<file path="src/rtl/cpu_pkg.sv">
// cpu_pkg: shared CPU pipeline constants and types.
// Holds the PC width and the return-address-stack state enum.
package cpu_pkg;

    localparam int ADDR_W = 19;

    typedef enum logic {
        RUN  = 1'b0,
        TRAP = 1'b1
    } ras_state_e;

endpackage

</file>
<file path="src/rtl/ret_addr_stack_if.sv">
// ret_addr_stack_if: decode-side controls and fetch-side results
// of the return-address stack, as master/slave modports.
interface ret_addr_stack_if #(
    parameter int ADDR_W = 19,
    parameter int DEPTH  = 16
);
    localparam int CW = $clog2(DEPTH) + 1;

    logic              push;
    logic [ADDR_W-1:0] push_addr;
    logic              pop;
    logic              flush;
    logic [ADDR_W-1:0] pop_addr;
    logic              pop_valid;
    logic [CW-1:0]     count;
    logic              full;
    logic              empty;
    logic              ovf;
    logic              udf;

    modport master (
        output push, push_addr, pop, flush,
        input  pop_addr, pop_valid, count,
        input  full, empty, ovf, udf
    );

    modport slave (
        input  push, push_addr, pop, flush,
        output pop_addr, pop_valid, count,
        output full, empty, ovf, udf
    );

endinterface

</file>
<file path="src/rtl/ras_regfile.sv">
// ras_regfile: DEPTH x ADDR_W entry storage for the return stack.
// One clocked write port, one combinational read port.
module ras_regfile #(
    parameter int ADDR_W = 19,
    parameter int DEPTH  = 16
) (
    input  logic                     clk,
    input  logic                     we,
    input  logic [$clog2(DEPTH)-1:0] waddr,
    input  logic [ADDR_W-1:0]        wdata,
    input  logic [$clog2(DEPTH)-1:0] raddr,
    output logic [ADDR_W-1:0]        rdata
);
    logic [ADDR_W-1:0] mem [DEPTH];

    // Entry contents carry no reset; only the pointer defines validity.
    always_ff @(posedge clk) begin
        if (we) begin
            mem[waddr] <= wdata;
        end
    end

    assign rdata = mem[raddr];

endmodule

</file>
<file path="src/rtl/ret_addr_stack.sv">
// ret_addr_stack: return-address stack with pointer, count and flags.
// Define RAS_OVF_TRAP_EN for trap-on-overflow/underflow; else circular.
module ret_addr_stack #(
    parameter int ADDR_W = cpu_pkg::ADDR_W,
    parameter int DEPTH  = 16
) (
    input logic             clk,
    input logic             rst_n,
    ret_addr_stack_if.slave bus
);
    import cpu_pkg::*;

    localparam int PW = $clog2(DEPTH);
    localparam int CW = PW + 1;
    localparam logic [CW-1:0] FULL_CNT = CW'(DEPTH);

    logic [PW-1:0]     sp, sp_n, top, waddr;
    logic [CW-1:0]     cnt, cnt_n;
    logic [ADDR_W-1:0] pa, pa_n, rdata;
    logic              pv, pv_n, we, run;
    logic              is_full, is_empty;

`ifdef RAS_OVF_TRAP_EN
    ras_state_e st, st_n;
    logic       ovf_q, ovf_n, udf_q, udf_n;
`endif

    assign top      = sp - 1'b1;
    assign is_full  = (cnt == FULL_CNT);
    assign is_empty = (cnt == '0);

    ras_regfile #(
        .ADDR_W (ADDR_W),
        .DEPTH  (DEPTH)
    ) u_rf (
        .clk   (clk),
        .we    (we),
        .waddr (waddr),
        .wdata (bus.push_addr),
        .raddr (top),
        .rdata (rdata)
    );

    // Next-state: flush first, then stack ops in priority order.
    always_comb begin
        sp_n  = sp;
        cnt_n = cnt;
        pa_n  = pa;
        pv_n  = 1'b0;
        we    = 1'b0;
        waddr = sp;
`ifdef RAS_OVF_TRAP_EN
        st_n  = st;
        ovf_n = ovf_q;
        udf_n = udf_q;
        run   = (st == RUN);
`else
        run   = 1'b1;
`endif
        priority case (1'b1)
            bus.flush: begin
                sp_n  = '0;
                cnt_n = '0;
`ifdef RAS_OVF_TRAP_EN
                st_n  = RUN;
                ovf_n = 1'b0;
                udf_n = 1'b0;
`endif
            end
            !run: begin
            end
            bus.push && bus.pop && !is_empty: begin
                we    = 1'b1;
                waddr = top;
                pa_n  = rdata;
                pv_n  = 1'b1;
            end
            bus.push && is_full: begin
`ifdef RAS_OVF_TRAP_EN
                ovf_n = 1'b1;
                st_n  = TRAP;
`else
                we    = 1'b1;
                sp_n  = sp + 1'b1;
`endif
            end
            bus.push: begin
                we    = 1'b1;
                sp_n  = sp + 1'b1;
                cnt_n = cnt + 1'b1;
`ifdef RAS_OVF_TRAP_EN
                if (bus.pop) begin
                    udf_n = 1'b1;
                    st_n  = TRAP;
                end
`endif
            end
            bus.pop && !is_empty: begin
                pa_n  = rdata;
                pv_n  = 1'b1;
                sp_n  = top;
                cnt_n = cnt - 1'b1;
            end
            bus.pop: begin
`ifdef RAS_OVF_TRAP_EN
                udf_n = 1'b1;
                st_n  = TRAP;
`endif
            end
            default: begin
            end
        endcase
    end

    // Pointer, occupancy and registered pop result.
    always_ff @(posedge clk or negedge rst_n) begin
        if (!rst_n) begin
            sp  <= '0;
            cnt <= '0;
            pa  <= '0;
            pv  <= 1'b0;
        end else begin
            sp  <= sp_n;
            cnt <= cnt_n;
            pa  <= pa_n;
            pv  <= pv_n;
        end
    end

`ifdef RAS_OVF_TRAP_EN
    // RUN/TRAP state and the sticky error flags.
    always_ff @(posedge clk or negedge rst_n) begin
        if (!rst_n) begin
            st    <= RUN;
            ovf_q <= 1'b0;
            udf_q <= 1'b0;
        end else begin
            st    <= st_n;
            ovf_q <= ovf_n;
            udf_q <= udf_n;
        end
    end

    assign bus.ovf = ovf_q;
    assign bus.udf = udf_q;
`else
    assign bus.ovf = 1'b0;
    assign bus.udf = 1'b0;
`endif

    assign bus.pop_addr  = pa;
    assign bus.pop_valid = pv;
    assign bus.count     = cnt;
    assign bus.full      = is_full;
    assign bus.empty     = is_empty;

endmodule

</file>
<file path="src/flat_wrapper.sv">
// flat-port wrapper written by rule: the top's interface ports become plain ports
module ret_addr_stack_flat import cpu_pkg::*;
#(
    parameter int ADDR_W = cpu_pkg::ADDR_W,
    parameter int DEPTH  = 16
)
  (clk, rst_n, bus_push, bus_push_addr, bus_pop, bus_flush, bus_pop_addr, bus_pop_valid, bus_count, bus_full, bus_empty, bus_ovf, bus_udf);
  ret_addr_stack_if #(.ADDR_W(ADDR_W), .DEPTH(DEPTH)) bus_i ();
  input logic clk;
  input logic rst_n;
  input wire logic [$bits(bus_i.push)-1:0] bus_push;
  input wire logic [$bits(bus_i.push_addr)-1:0] bus_push_addr;
  input wire logic [$bits(bus_i.pop)-1:0] bus_pop;
  input wire logic [$bits(bus_i.flush)-1:0] bus_flush;
  output wire logic [$bits(bus_i.pop_addr)-1:0] bus_pop_addr;
  output wire logic [$bits(bus_i.pop_valid)-1:0] bus_pop_valid;
  output wire logic [$bits(bus_i.count)-1:0] bus_count;
  output wire logic [$bits(bus_i.full)-1:0] bus_full;
  output wire logic [$bits(bus_i.empty)-1:0] bus_empty;
  output wire logic [$bits(bus_i.ovf)-1:0] bus_ovf;
  output wire logic [$bits(bus_i.udf)-1:0] bus_udf;
  assign bus_i.push = bus_push;
  assign bus_i.push_addr = bus_push_addr;
  assign bus_i.pop = bus_pop;
  assign bus_i.flush = bus_flush;
  assign bus_pop_addr = bus_i.pop_addr;
  assign bus_pop_valid = bus_i.pop_valid;
  assign bus_count = bus_i.count;
  assign bus_full = bus_i.full;
  assign bus_empty = bus_i.empty;
  assign bus_ovf = bus_i.ovf;
  assign bus_udf = bus_i.udf;
  ret_addr_stack #(.ADDR_W(ADDR_W), .DEPTH(DEPTH)) u_core (.clk(clk), .rst_n(rst_n), .bus(bus_i));
endmodule
</file>
<file path="config.mk">
export PLATFORM = ihp-sg13g2
export DESIGN_NAME = ret_addr_stack_flat
export DESIGN_NICKNAME = d
export VERILOG_FILES = /design/src/rtl/cpu_pkg.sv /design/src/rtl/ret_addr_stack_if.sv /design/src/rtl/ras_regfile.sv /design/src/rtl/ret_addr_stack.sv /design/src/flat_wrapper.sv
export SDC_FILE = /design/constraint.sdc
export NUM_CORES = 1
export LEC_CHECK = 0
export ABC_AREA = 1
export BUFFER_PORTS_ARGS = -buffer_cell sg13g2_buf_2
export CORE_ASPECT_RATIO = 0.7
export CORE_MARGIN = 17
export CORE_UTILIZATION = 57
export DETAILED_ROUTE_END_ITERATION = 16
export PLACE_DENSITY = 0.81
export SYNTH_ARGS = -nofsm -noshare
export SYNTH_HDL_FRONTEND = slang
export SYNTH_HIERARCHICAL = 1
export SYNTH_SLANG_ARGS = --single-unit
</file>
<file path="constraint.sdc">
create_clock -name clk -period 3 [get_ports clk]
set_clock_uncertainty 0.05 [all_clocks]
set_input_delay 0.6 -clock clk [delete_from_list [all_inputs] [get_ports clk]]
set_output_delay 0.6 -clock clk [all_outputs]
set_load 0.01 [all_outputs]
</file>
==> Yosys cells after proc, flatten, opt, wreduce, memory -nomap -nowiden <==
Memories as Yosys holds them, arrays and structs flattened.
Index checks and enable logic that the tools add are counted.
W data, S select, Z words.
{ "totals": {"ff_bits": 29, "latch_bits": 0, "ramBits": 304, "mem_bits_ro": 0, "in_bits": 24, "output_inout_bits": 29, "elab_cells": 54, "n_memories": 1} }
{ "mem_list": {"columns": ["name", "depth", "width", "rd", "rd_clocked_by_memory_dff", "write_ports", "line", "text"], "rows": [
  ["u_core.u_rf.mem", 16, 19, 1, 0, 1, "ras_regfile.sv:14", "logic [ADDR_W-1:0] mem [DEPTH];"]
]} }
{ "op_classes": {"add_sub_neg": 4, "multipliers": 0, "div": 0, "n_lt_le_gt_ge": 0, "n_eq_ne": 5, "n_shift": 0, "mux": 27, "n_bitwise": 1, "n_reduce_logical": 12} }
{ "op_table": {"columns": ["op", "count"], "rows": [
  ["$mux W19", 4],
  ["$mux W4", 7],
  ["$mux W5", 5],
  ["$mux W1", 11],
  ["$add A5 B1 Y5 const B", 1],
  ["$eq A5 B5 Y1 const B", 1],
  ["$logic_not A5 Y1", 1],
  ["$sub A5 B1 Y5 const B", 1],
  ["$add A4 B1 Y4 const B", 1],
  ["$logic_and A1 B1 Y1", 4],
  ["$ne A2 B1 Y1 const B", 2],
  ["$ne A2 B2 Y1 const B", 2],
  ["$reduce_and A4 Y1", 1],
  ["$reduce_bool A4 Y1", 1],
  ["$sub A4 B1 Y4 const B", 1],
  ["$reduce_and A3 Y1", 1],
  ["$reduce_bool A3 Y1", 1],
  ["$reduce_and A2 Y1", 1],
  ["$reduce_bool A2 Y1", 1],
  ["$logic_not A1 Y1", 1],
  ["$not A1 Y1", 1]
]} }

==> Logic depth before layout (Yosys ltp) <==
Gate-level depths: netlist of the first run.
{ "depth": {"ltp_word": 8, "ltp_mapped": 14, "depth_no_buf": 11} }

==> Hierarchy <==
Netlist of the first run, hierarchy kept.
{ "modules_own_cells": {"columns": ["module", "n_inst", "cells_each", "area_per_inst_um2", "seq_area_each_um2"], "rows": [
  ["ras_regfile", 1, 1827, 27653.3, 14892.6],
  ["ret_addr_stack", 1, 153, 2661.7, 1420.7]
]} }

==> Least setup slack after synthesis of the first run <==
OpenSTA, ideal clock, no wires.
{ "synth_timing": {"path_type": "input to register", "startpoint": "input bus_push", "endpoint": "memory u_core.u_rf.mem[1][10]", "setup_ns": 0.127, "t_arrival_ns": 1.768, "required_time_ns": 2.823, "path_slack_ns": 1.055, "path_stages": 10, "n_path_buf": 3, "path_cell_list": "inv_1 -> nor2_2 -> nand3_1 -> buf_8 -> xnor2_1 -> nand3_1 -> nand2b_1 -> buf_8 -> buf_16 -> o21ai_1"} }
{ "synth_between": {"elab_chain_len": 6, "elab_cells_between_ends": 11, "classes_between": "mux: 8; reduce/logical: 3"} }
{ "synth_lines": {"columns": ["item", "line", "text"], "rows": [
  ["from (decl)", "flat_wrapper.sv:11", "input wire logic [$bits(bus_i.push)-1:0] bus_push;"],
  ["$mux W1 (tied with other cells)", "ret_addr_stack.sv:60", "priority case (1'b1)"],
  ["$mux W1 / $logic_and A1 B1 Y1 (equally long branches)", "ret_addr_stack.sv:60, ret_addr_stack.sv:72", null],
  ["$mux W1 * (2 in series)", "ret_addr_stack.sv:60", null],
  ["net u_core.we", "ret_addr_stack.sv:20", "logic pv, pv_n, we, run;"],
  ["$mux W1 *", "ras_regfile.sv:18", "if (we) begin"],
  ["$mux W1 (implied by the code) *", "ras_regfile.sv:19", "mem[waddr] <= wdata;"],
  ["to (decl)", "ras_regfile.sv:14", null]
]} }
Mark *: on every way through the listed nets, which the timed path passes. The rest lies on a longest branch.

==> Worst setup path after layout of the first run <==
{ "layout_timing": {"startpoint": "input bus_push", "endpoint": "memory u_core.u_rf.mem[14][11]"} }
The elaborated chain is that of the path after synthesis.

==> impl_results.md, run 1 <==
* Total chip power at approximately 0.018 W
* Unrepaired setup endpoints after global routing: no
* Post-route cell area at around 35000 sq um
* Vias per inst at 5.77
* Crit path DAT at about 2600 ps
* Die height at between 200 and 250 um
* Yosys reg bits at 333
* Util after Layout at 0.678
* DP Area at 32900 sq um
* First-pass GRT wire length at between 90 and 100 mm
* Die area at between 70000 and 80000 sq um
* Vias in the first global route at 14.0k
* Max-fanout violation count at 0
* Wire per inst at between 20 and 30 um
* Area contributors post-synth: dfrbpq_1, nand2_1, o21ai_1
* Ratio of cells with drive above 1 in the final layout at 0.0664
* Clock slew at reported path FFs at about 30 ps
* Seq/Total Area, Yosys at 0.538
* ANT cells at 0
* Remaining antenna violation count at 0
* Actual slew at the worst max-slew pin at 490 ps
* CP Class: input pin to register
* DR pass1 iterations at 5
* Area Overhead vs Synth at 16.3%
* # Taps at 0
* Worst setup EP type: register
* Synth Cell Area at between 30000 and 40000 sq um
* Initial Utilization at 0.583
* R2r setup slk at around 680 ps
* Metal3 Usage GRT at 0.187
* GPL Wtd Cong at approximately 0.45
* Yosys cell types at 26
* Fmax at between 400 and 500 MHz
* Worst vdd ir at about 14000 uV
* Critical Path RT at around 3100 ps
* Grt peak-use layer: Metal2
* Crit path launch type: input pin
* Vias at between 10k and 15k
* # resized after CTS at 0
* Max Cap Violations at 0
* CTS max path bufs at 3
* # nets final at 2472
* Final Critical Period at about 2400 ps
* Avg Cell Area, Syn at about 15 sq um
* FP Rows at 50
* Final Cycle Share at 0.815
* Leak at 1240 nW
* Worst skew pair latency at 330 ps
* Yosys top cell area share at 0.538
* Htree depth at 3
* Antenna violations before repair at 0
* Total Routing Usage GR at 0.114
* Pwr/cell area at roughly 510 nW/um^2
* PortBufs at 50
* Pin count of the biggest net entering global routing at 9
* Clock root buffer: buf_8
* Cts hold-fix bufs at 0
* GR Layer Usage Metal2 at 0.275
* Drt drc at 0
* CTS tree: built
* Slew margin rel. at 0.805
* HP Class: register to register
* Post-CTS setup buffer count at 0
* Width of the die at between 300 and 400 um
* WL final at 61.5 mm
* Cell type with the largest total area after synthesis: dfrbpq_1
* Clock Sinks at about 330
* Core Region at slightly above 50000 sq um
* Fin Setup TNS at 0 ps
* Status: finished, final reports clean
* Initial drt markers at roughly 970
* Overflow after GRT at 0
* # IOs at 53
* Highest net fanout along the worst path at 8
* Estimated wirelength of the detail-placed design at 45.7 mm
* GRT Metal4 Usage at 0.00246
* CTS Buf Count at just over 50
* Endpoints failing setup at 0
* Warnings, synthesis at 5
* Max Slew Vio Count at 0
* Endpoints failing hold at 0
* Post-synthesis cell count at 1980
## per-layer routing
layer,routed length [um],vias to the layer above,share of wire
Metal4,2840,4,0.046
Metal1,-,7260,-
Metal3,28100,429,0.46
Metal2,30600,6457,0.50
Metal5,5,-,0.000081
## report_power, final
part	internal [W]	switching (W)
Sequential	0.00849	0.000599
Combinational	0.00190	0.00305
Clock	0.00255	0.00132
Total	0.0129	0.00497
## worst max-delay path: stages
cell and delay (ps):
buf_2 90, inv_1 110, nor2_2 140, nand3_1 290
o21ai_1 350, inv_4 60, nor3_2 190, nand2_2 240
buf_1 210, buf_1 170, o21ai_1 120
## cell families after synthesis
kind of cell | count (synthesis) | synth area share
other | 2 | 0.000479
XOR/XNOR | 7 | 0.00335
multiplexers | 20 | 0.0120
AND/OR/NAND/NOR | 945 | 0.249
flip-flops | 333 | 0.538
buffers and inverters | 300 | 0.0853
AO/OA/AOI/OAI | 373 | 0.112
## cells in the final DEF, fill, tap and decap left out, types with 64 or more instances in the layout
master / instances
tiehi: 304
nand3_1: 196
a21oi_1: 75
inv_1: 143
buf_2: 64
nand2_1: 519
nand2b_1: 119
buf_1: 189
nor2_1: 79
dfrbpq_1: 333
o21ai_1: 298
## cell usage after synthesis
library cell and n:
a21oi_1 75, and3_1 1, buf_1 49, buf_16 2, buf_2 51, buf_4 34, buf_8 15, dfrbpq_1 333
inv_1 143, inv_2 4, inv_4 2, mux2_1 20, nand2_1 519, nand2_2 15, nand2b_1 119, nand3_1 196
nor2_1 79, nor2_2 7, nor2b_2 2, nor3_1 5, nor3_2 2, o21ai_1 298, tiehi 1, tielo 1
xnor2_1 6, xor2_1 1
## state kept, by name, indices dropped and copies added, names as in the netlist
name / flops
u_core/sp: 4
u_core/bus.pop_valid: 1
u_core/bus.pop_addr: 19
u_core/bus.count: 5
u_core/u_rf/mem: 304
## cell type report
cell class                      instances  area, sq um
Inverter                              149          829
Timing Repair Buffer                  262         2090
Clock buffer                           58         2410
Tie cell                              306         2220
Multi-Input combinational cell       1345        11400
Sequential cell                       333        16300
Fill cell                            2542        16700
## metrics by stage
stage	instances	setup slack (ps)	hold slack, ps
2_1_floorplan	2284	1050	215
3_3_place_gp	2395	387	225
3_5_place_dp	2395	273	230
4_1_cts	2453	584	238
5_1_grt	2453	426	248
6_report	2453	555	237
## worst paths after layout
| path | from | endpoint | cells after the start |
|---|---|---|---|
| min in group asynchronous | rst_n | u_core/bus.pop_addr[10] | 1 |
| worst max-delay path | bus_push | u_core/u_rf/mem[14][11] | 11 |
| max in group asynchronous | rst_n | u_core/bus.pop_valid | 4 |
| worst max register to register | u_core/sp[0] | u_core/u_rf/mem[15][8] | 11 |
| worst min register to register | u_core/u_rf/mem[0][5] | u_core/u_rf/mem[0][5] | 2 |
| worst min-delay path | u_core/u_rf/mem[0][5] | u_core/u_rf/mem[0][5] | 2 |
Note: power is estimated with default switching activity, not from simulation.
==> run 2: changes to the inputs <==
clock period = 2.52 ns   (was 3 ns; I/O delays follow)
==> run 2 against run 1 <==
- sequential share of layout area decreased by 0.24 points
- highest routed layer unchanged
- core utilization increased by 0.35 points
- largest power group unchanged
- critical path type is now register to register
- register-to-register slack got worse by 380 ps
==> impl_results.md, run 2 (same netlist as run 1, synthesis figures left out) <==
* Antenna violations before repair at 0
* # Taps at 0
* Vias at between 10k and 15k
* R2r worst-path depth at 14
* Final worst slack at about 300 ps
* Fin Setup TNS at 0 ps
* Final Cycle Share at 0.880
* Reg2reg start: u_core/sp[0]
* Pwr/cell area at between 600 and 700 nW/um^2
* First-pass GRT wire length at about 96 mm
* Crit path launch type: register
* Endpoints failing hold at 0
* R2r endpoint: u_core/bus.pop_addr[0]
* Drt drc at 0
* Status: finished, final reports clean
* Max reg flops at between 300 and 400
* GPL Wtd Cong at around 0.45
* Layout fillers at approximately 2.5k
* Leak at approximately 1200 nW
* Total Routing Usage GR at 0.114
* Max-fanout violation count at 0
* Worst vdd ir at roughly 17000 uV
* DR pass1 iterations at 4
* CTS max path bufs at 3
* Htree depth at 3
* Max Cap Violations at 0
* Post-CTS setup buffer count at 0
* Final Critical Period at ~2200 ps
* R2r setup slk at between 300 and 400 ps
* Clock root buffer: buf_8
* Initial Utilization at 0.583
* CP top delay family: buffers and inverters
* CTS Buf Count at slightly above 50
* Highest net fanout along the worst path at 8
* Clock Sinks at roughly 330
* Initial drt markers at 755
* Hold path depth at 2
* Slew margin rel. at 0.851
* Util after Layout at 0.682
* Area Overhead vs Synth at 17.0%
* Most frequent cells in the layout: nand2_1, dfrbpq_1, tiehi
* Worst skew pair latency at between 300 and 400 ps
* WL final at just over 60 mm
* Pin count of the biggest net entering global routing at 9
* Hold_sp: u_core/u_rf/mem[1][6]
* Worst setup EP type: register
* Cts hold-fix bufs at 0
* # IOs at 53
* Estimated wirelength of the detail-placed design at 46.5 mm
* Overflow after GRT at 0
* Unrepaired setup endpoints after global routing: no
* Worst Hold Path EP: u_core/u_rf/mem[1][6]
* Remaining antenna violation count at 0
* Core Region at 52000 sq um
* Fmax at around 450 MHz
* ANT cells at 0
* Place WS at ~42 ps
* Actual slew at the worst max-slew pin at between 300 and 400 ps
* Vias per inst at around 5.7
* Critical Path RT at 2680 ps
* Ratio of cells with drive above 1 in the final layout at 0.0741
* Vias in the first global route at 14.3k
* Top reg by flops: u_core/u_rf/mem
* Max Slew Vio Count at 0
* HP Class: register to register
* CP max-delay cell: dfrbpq_1
* Wire per inst at between 20 and 25 um
* Hold_ws at between 200 and 250 ps
* Die height at about 230 um
* # resized after CTS at 0
* Crit path DAT at roughly 2400 ps
* Clock slew at reported path FFs at roughly 30 ps
* PortBufs at 50
* Endpoints failing setup at 0
* WP buf/inv at 6
* CTS tree: built
* Commonest non-fill, non-tap cell in the layout: nand2_1
* Die area at roughly 70000 sq um
* Worst-path cell chain: nor2_1 -> xnor2_1 -> inv_1 -> buf_8 -> buf_1 -> buf_1 -> buf_2 -> buf_1 -> nand2_1 -> nand3_1 -> nand3_1 -> nand3_1 -> nand2_1 -> mux2_1
* Width of the die at 310 um
* FP Rows at 50
* # nets final at approximately 2.5k
* Peak per-stage delay on the critical path at roughly 220 ps
* CP Class: register to register
-- run 2: cell types whose count changed in the layout (fill, tap and decap cells not counted), sizes merged --
cell | previous run | this run
buf | 320 | 336
-- run 2: worst reg2reg max path, stage by stage (launching register included) --
cell and delay (ps):
dfrbpq_1 220, nor2_1 150, xnor2_1 110, inv_1 190, buf_8 140, buf_1 210, buf_1 210, buf_2 160
buf_1 160, nand2_1 80, nand3_1 60, nand3_1 90, nand3_1 50, nand2_1 90, mux2_1 120
-- run 2: layout make-up --
| cell class | count | area [sq um] | share of cell area |
|---|---|---|---|
| Sequential cell | 333 | 16300 | 0.460 |
| Multi-Input combinational cell | 1345 | 11400 | 0.322 |
| Clock buffer | 58 | 2410 | 0.0681 |
| Timing Repair Buffer | 278 | 2280 | 0.0642 |
| Tie cell | 306 | 2220 | 0.0626 |
| Inverter | 149 | 829 | 0.0234 |
-- run 2: metal layers --
| metal | part of all wire | vias up | wire length, um | global-route usage |
|---|---|---|---|---|
| Metal1 | - | 7286 | - | - |
| Metal2 | 0.50 | 6411 | 30900 | 0.276 |
| Metal3 | 0.45 | 414 | 27800 | 0.186 |
| Metal4 | 0.045 | 6 | 2750 | 0.00522 |
| Metal5 | 0.00026 | - | 16 | 0 |
-- run 2: how the worst max path moves through the flow --
stage,endpoint,cells after the start,startpoint,slack (ps)
finish,u_core/bus.pop_addr[0],14,u_core/sp[0],300
global route,u_core/bus.pop_addr[0],14,u_core/sp[0],70
CTS,u_core/bus.pop_addr[0],14,u_core/sp[0],270
detailed placement,u_core/u_rf/mem[13][8],10,bus_push,40
global placement,u_core/u_rf/mem[13][4],10,bus_push,120
floorplan,u_core/u_rf/mem[1][10],10,bus_push,670
-- run 2: per-stage QoR --
stage                     instance area (sq um)  total power [W]  instances
after CTS                                 35500           0.0215       2469
after detailed placement                  33000           0.0169       2411
final                                     35500           0.0216       2469
after floorplan                           32500           0.0151       2284
after global placement                    33000           0.0166       2410
after global routing                      35500           0.0226       2469
-- run 2: power by group --
group,internal (W),switching [W]
sequential,0.0101,0.000728
clock,0.00304,0.00157
combinational,0.00236,0.00372
==> run 3: changes to the inputs <==
ABC_CLOCK_PERIOD_IN_PS = 2520   (was unset)
RECOVER_POWER = 100   (was unset)
==> run 3 against run 2 <==
- maximum frequency decreased by 4.3%
- global-route usage did not move
- register-to-register slack worse by 90 ps
- sequential cell count unchanged
- highest routed layer unchanged
==> impl_results.md, run 3 (same netlist as run 1, synthesis figures left out) <==
* Vias per inst at around 5.7
* CP max-delay cell: o21ai_1
* Core Region at 52000 sq um
* DR pass1 iterations at 4
* Max Cap Violations at 0
* Antenna violations before repair at 0
* Internal power at about 0.015 W
* Clock Sinks at 333
* # nets final at 2488
* Place WS at 41.6 ps
* Slew margin rel. at 0.858
* Worst vdd ir at 18600 uV
* Total Routing Usage GR at 0.114
* # IOs at 53
* Worst-path cell chain: buf_2 -> inv_1 -> nor2_2 -> nand3_1 -> o21ai_1 -> inv_4 -> nor3_1 -> nand2_1 -> buf_1 -> buf_1 -> o21ai_1
* Actual slew at the worst max-slew pin at between 300 and 400 ps
* Clk network pwr share at 0.215
* Clock slew at reported path FFs at around 30 ps
* Worst skew pair latency at about 330 ps
* Commonest non-fill, non-tap cell in the layout: nand2_1
* WL final at 61.3 mm
* Vias at ~14k
* Endpoints failing hold at 0
* Clock root buffer: buf_8
* Die area at between 70000 and 80000 sq um
* Initial drt markers at ~830
* CP endpoint: u_core/u_rf/mem[6][4]
* Status: finished, final reports clean
* Endpoints failing setup at 0
* Top reg by flops: u_core/u_rf/mem
* Overflow after GRT at 0
* Max reg flops at between 300 and 400
* Worst setup EP type: register
* CTS Buf Count at a little over 50
* Highest net fanout along the worst path at 8
* Pwr/cell area at about 610 nW/um^2
* # resized after CTS at 0
* CTS max path bufs at 3
* Sw power at between 0.005 and 0.006 W
* Crit path DAT at ~2500 ps
* Final Cycle Share at 0.919
* Gate power share at 0.278
* # Taps at 0
* GRT Metal4 Usage at 0.00522
* Placed Instances at about 2.4k
* Wire per inst at approximately 25 um
* Peak per-stage delay on the critical path at between 300 and 400 ps
* R2r endpoint: u_core/bus.pop_addr[1]
* Grt peak-use layer: Metal2
* Critical Path RT at about 2700 ps
* Hold_ws at between 200 and 250 ps
* Die height at between 200 and 250 um
* Sw frac at 0.279
* Fin Setup TNS at 0 ps
* Cts hold-fix bufs at 0
* Layout Cells excl Fill at about 2.5k
* Max-fanout violation count at 0
* Unrepaired setup endpoints after global routing: no
* Drt drc at 0
* Sequential share of power at 0.507
* Post-CTS setup buffer count at 0
* Crit path from: bus_push
* Initial Utilization at 0.583
* R2r setup slk at between 200 and 250 ps
* Fmax at 432 MHz
* CTS tree: built
* Most frequent cells in the layout: nand2_1, dfrbpq_1, tiehi
* Crit path launch type: input pin
* Max Slew Vio Count at 0
* ANT cells at 0
* Vias in the first global route at between 10k and 15k
* Area Overhead vs Synth at 16.1%
* Final Critical Period at 2320 ps
* GPL Wtd Cong at ~0.45
* First-pass GRT wire length at about 96 mm
* PortBufs at 50
* Ratio of cells with drive above 1 in the final layout at 0.0417
* Final worst slack at 204 ps
* R2r worst-path depth at 13
* CP Class: input pin to register
* Remaining antenna violation count at 0
* Leak at 1240 nW
* Estimated wirelength of the detail-placed design at around 46 mm
* GR Layer Usage Metal2 at 0.276
* Pin count of the biggest net entering global routing at 9
* Htree depth at 3
* FP Rows at 50
* Reg2reg start: u_core/sp[0]
* Metal3 Usage GRT at 0.186
* Width of the die at 310 um
* HP Class: register to register
-- run 3: power by group through the flow --
stage	registers, W	clock network (W)	logic [W]
2_1_floorplan	0.0107	0	0.00436
5_1_grt	0.0110	0.00482	0.00669
4_1_cts	0.0109	0.00463	0.00602
3_3_place_gp	0.0109	0	0.00575
3_5_place_dp	0.0109	0	0.00596
6_report	0.0109	0.00461	0.00596
-- run 3: worst min-delay path by stage --
| stage | from | end | slack [ps] | depth (start not counted) |
|---|---|---|---|---|
| after detailed placement | u_core/u_rf/mem[1][5] | u_core/u_rf/mem[1][5] | 230 | 2 |
| after global placement | u_core/u_rf/mem[7][3] | u_core/u_rf/mem[7][3] | 230 | 2 |
| after CTS | u_core/u_rf/mem[2][3] | u_core/u_rf/mem[2][3] | 240 | 2 |
| after floorplan | u_core/u_rf/mem[4][0] | u_core/u_rf/mem[4][0] | 220 | 2 |
| after global routing | u_core/u_rf/mem[4][12] | u_core/u_rf/mem[4][12] | 250 | 2 |
| final | u_core/u_rf/mem[7][16] | u_core/u_rf/mem[7][16] | 240 | 2 |
-- run 3: worst max-delay path, delay by kind of cell --
kind,cells,cell delay [ps]
AOI/OAI and AO/OA,2,430
and+or+nand+nor,4,940
buffers and inverters,5,570
-- run 3: layer usage --
metal / wire length (um) / vias to the layer above
Metal5: 35 / -
Metal3: 27800 / 418
Metal1: - / 7289
Metal4: 2780 / 4
Metal2: 30800 / 6428
-- run 3: area by class of cell --
| type | count | area, sq um |
|---|---|---|
| fillers | 2555 | 16800 |
| flip-flops and latches | 333 | 16300 |
| multi-input cells | 1345 | 11400 |
| inverters | 149 | 826 |
| repair buffers | 278 | 2070 |
| tie cells | 306 | 2220 |
| clock buffers | 58 | 2410 |
-- run 3: metrics by stage --
stage / total power [W] / utilization / cell area (sq um)
floorplan: 0.0151 / - / 32500
global placement: 0.0166 / 0.635 / 33000
detailed placement: 0.0169 / 0.636 / 33000
CTS: 0.0215 / 0.682 / 35500
global route: 0.0225 / 0.677 / 35200
finish: 0.0214 / 0.677 / 35200
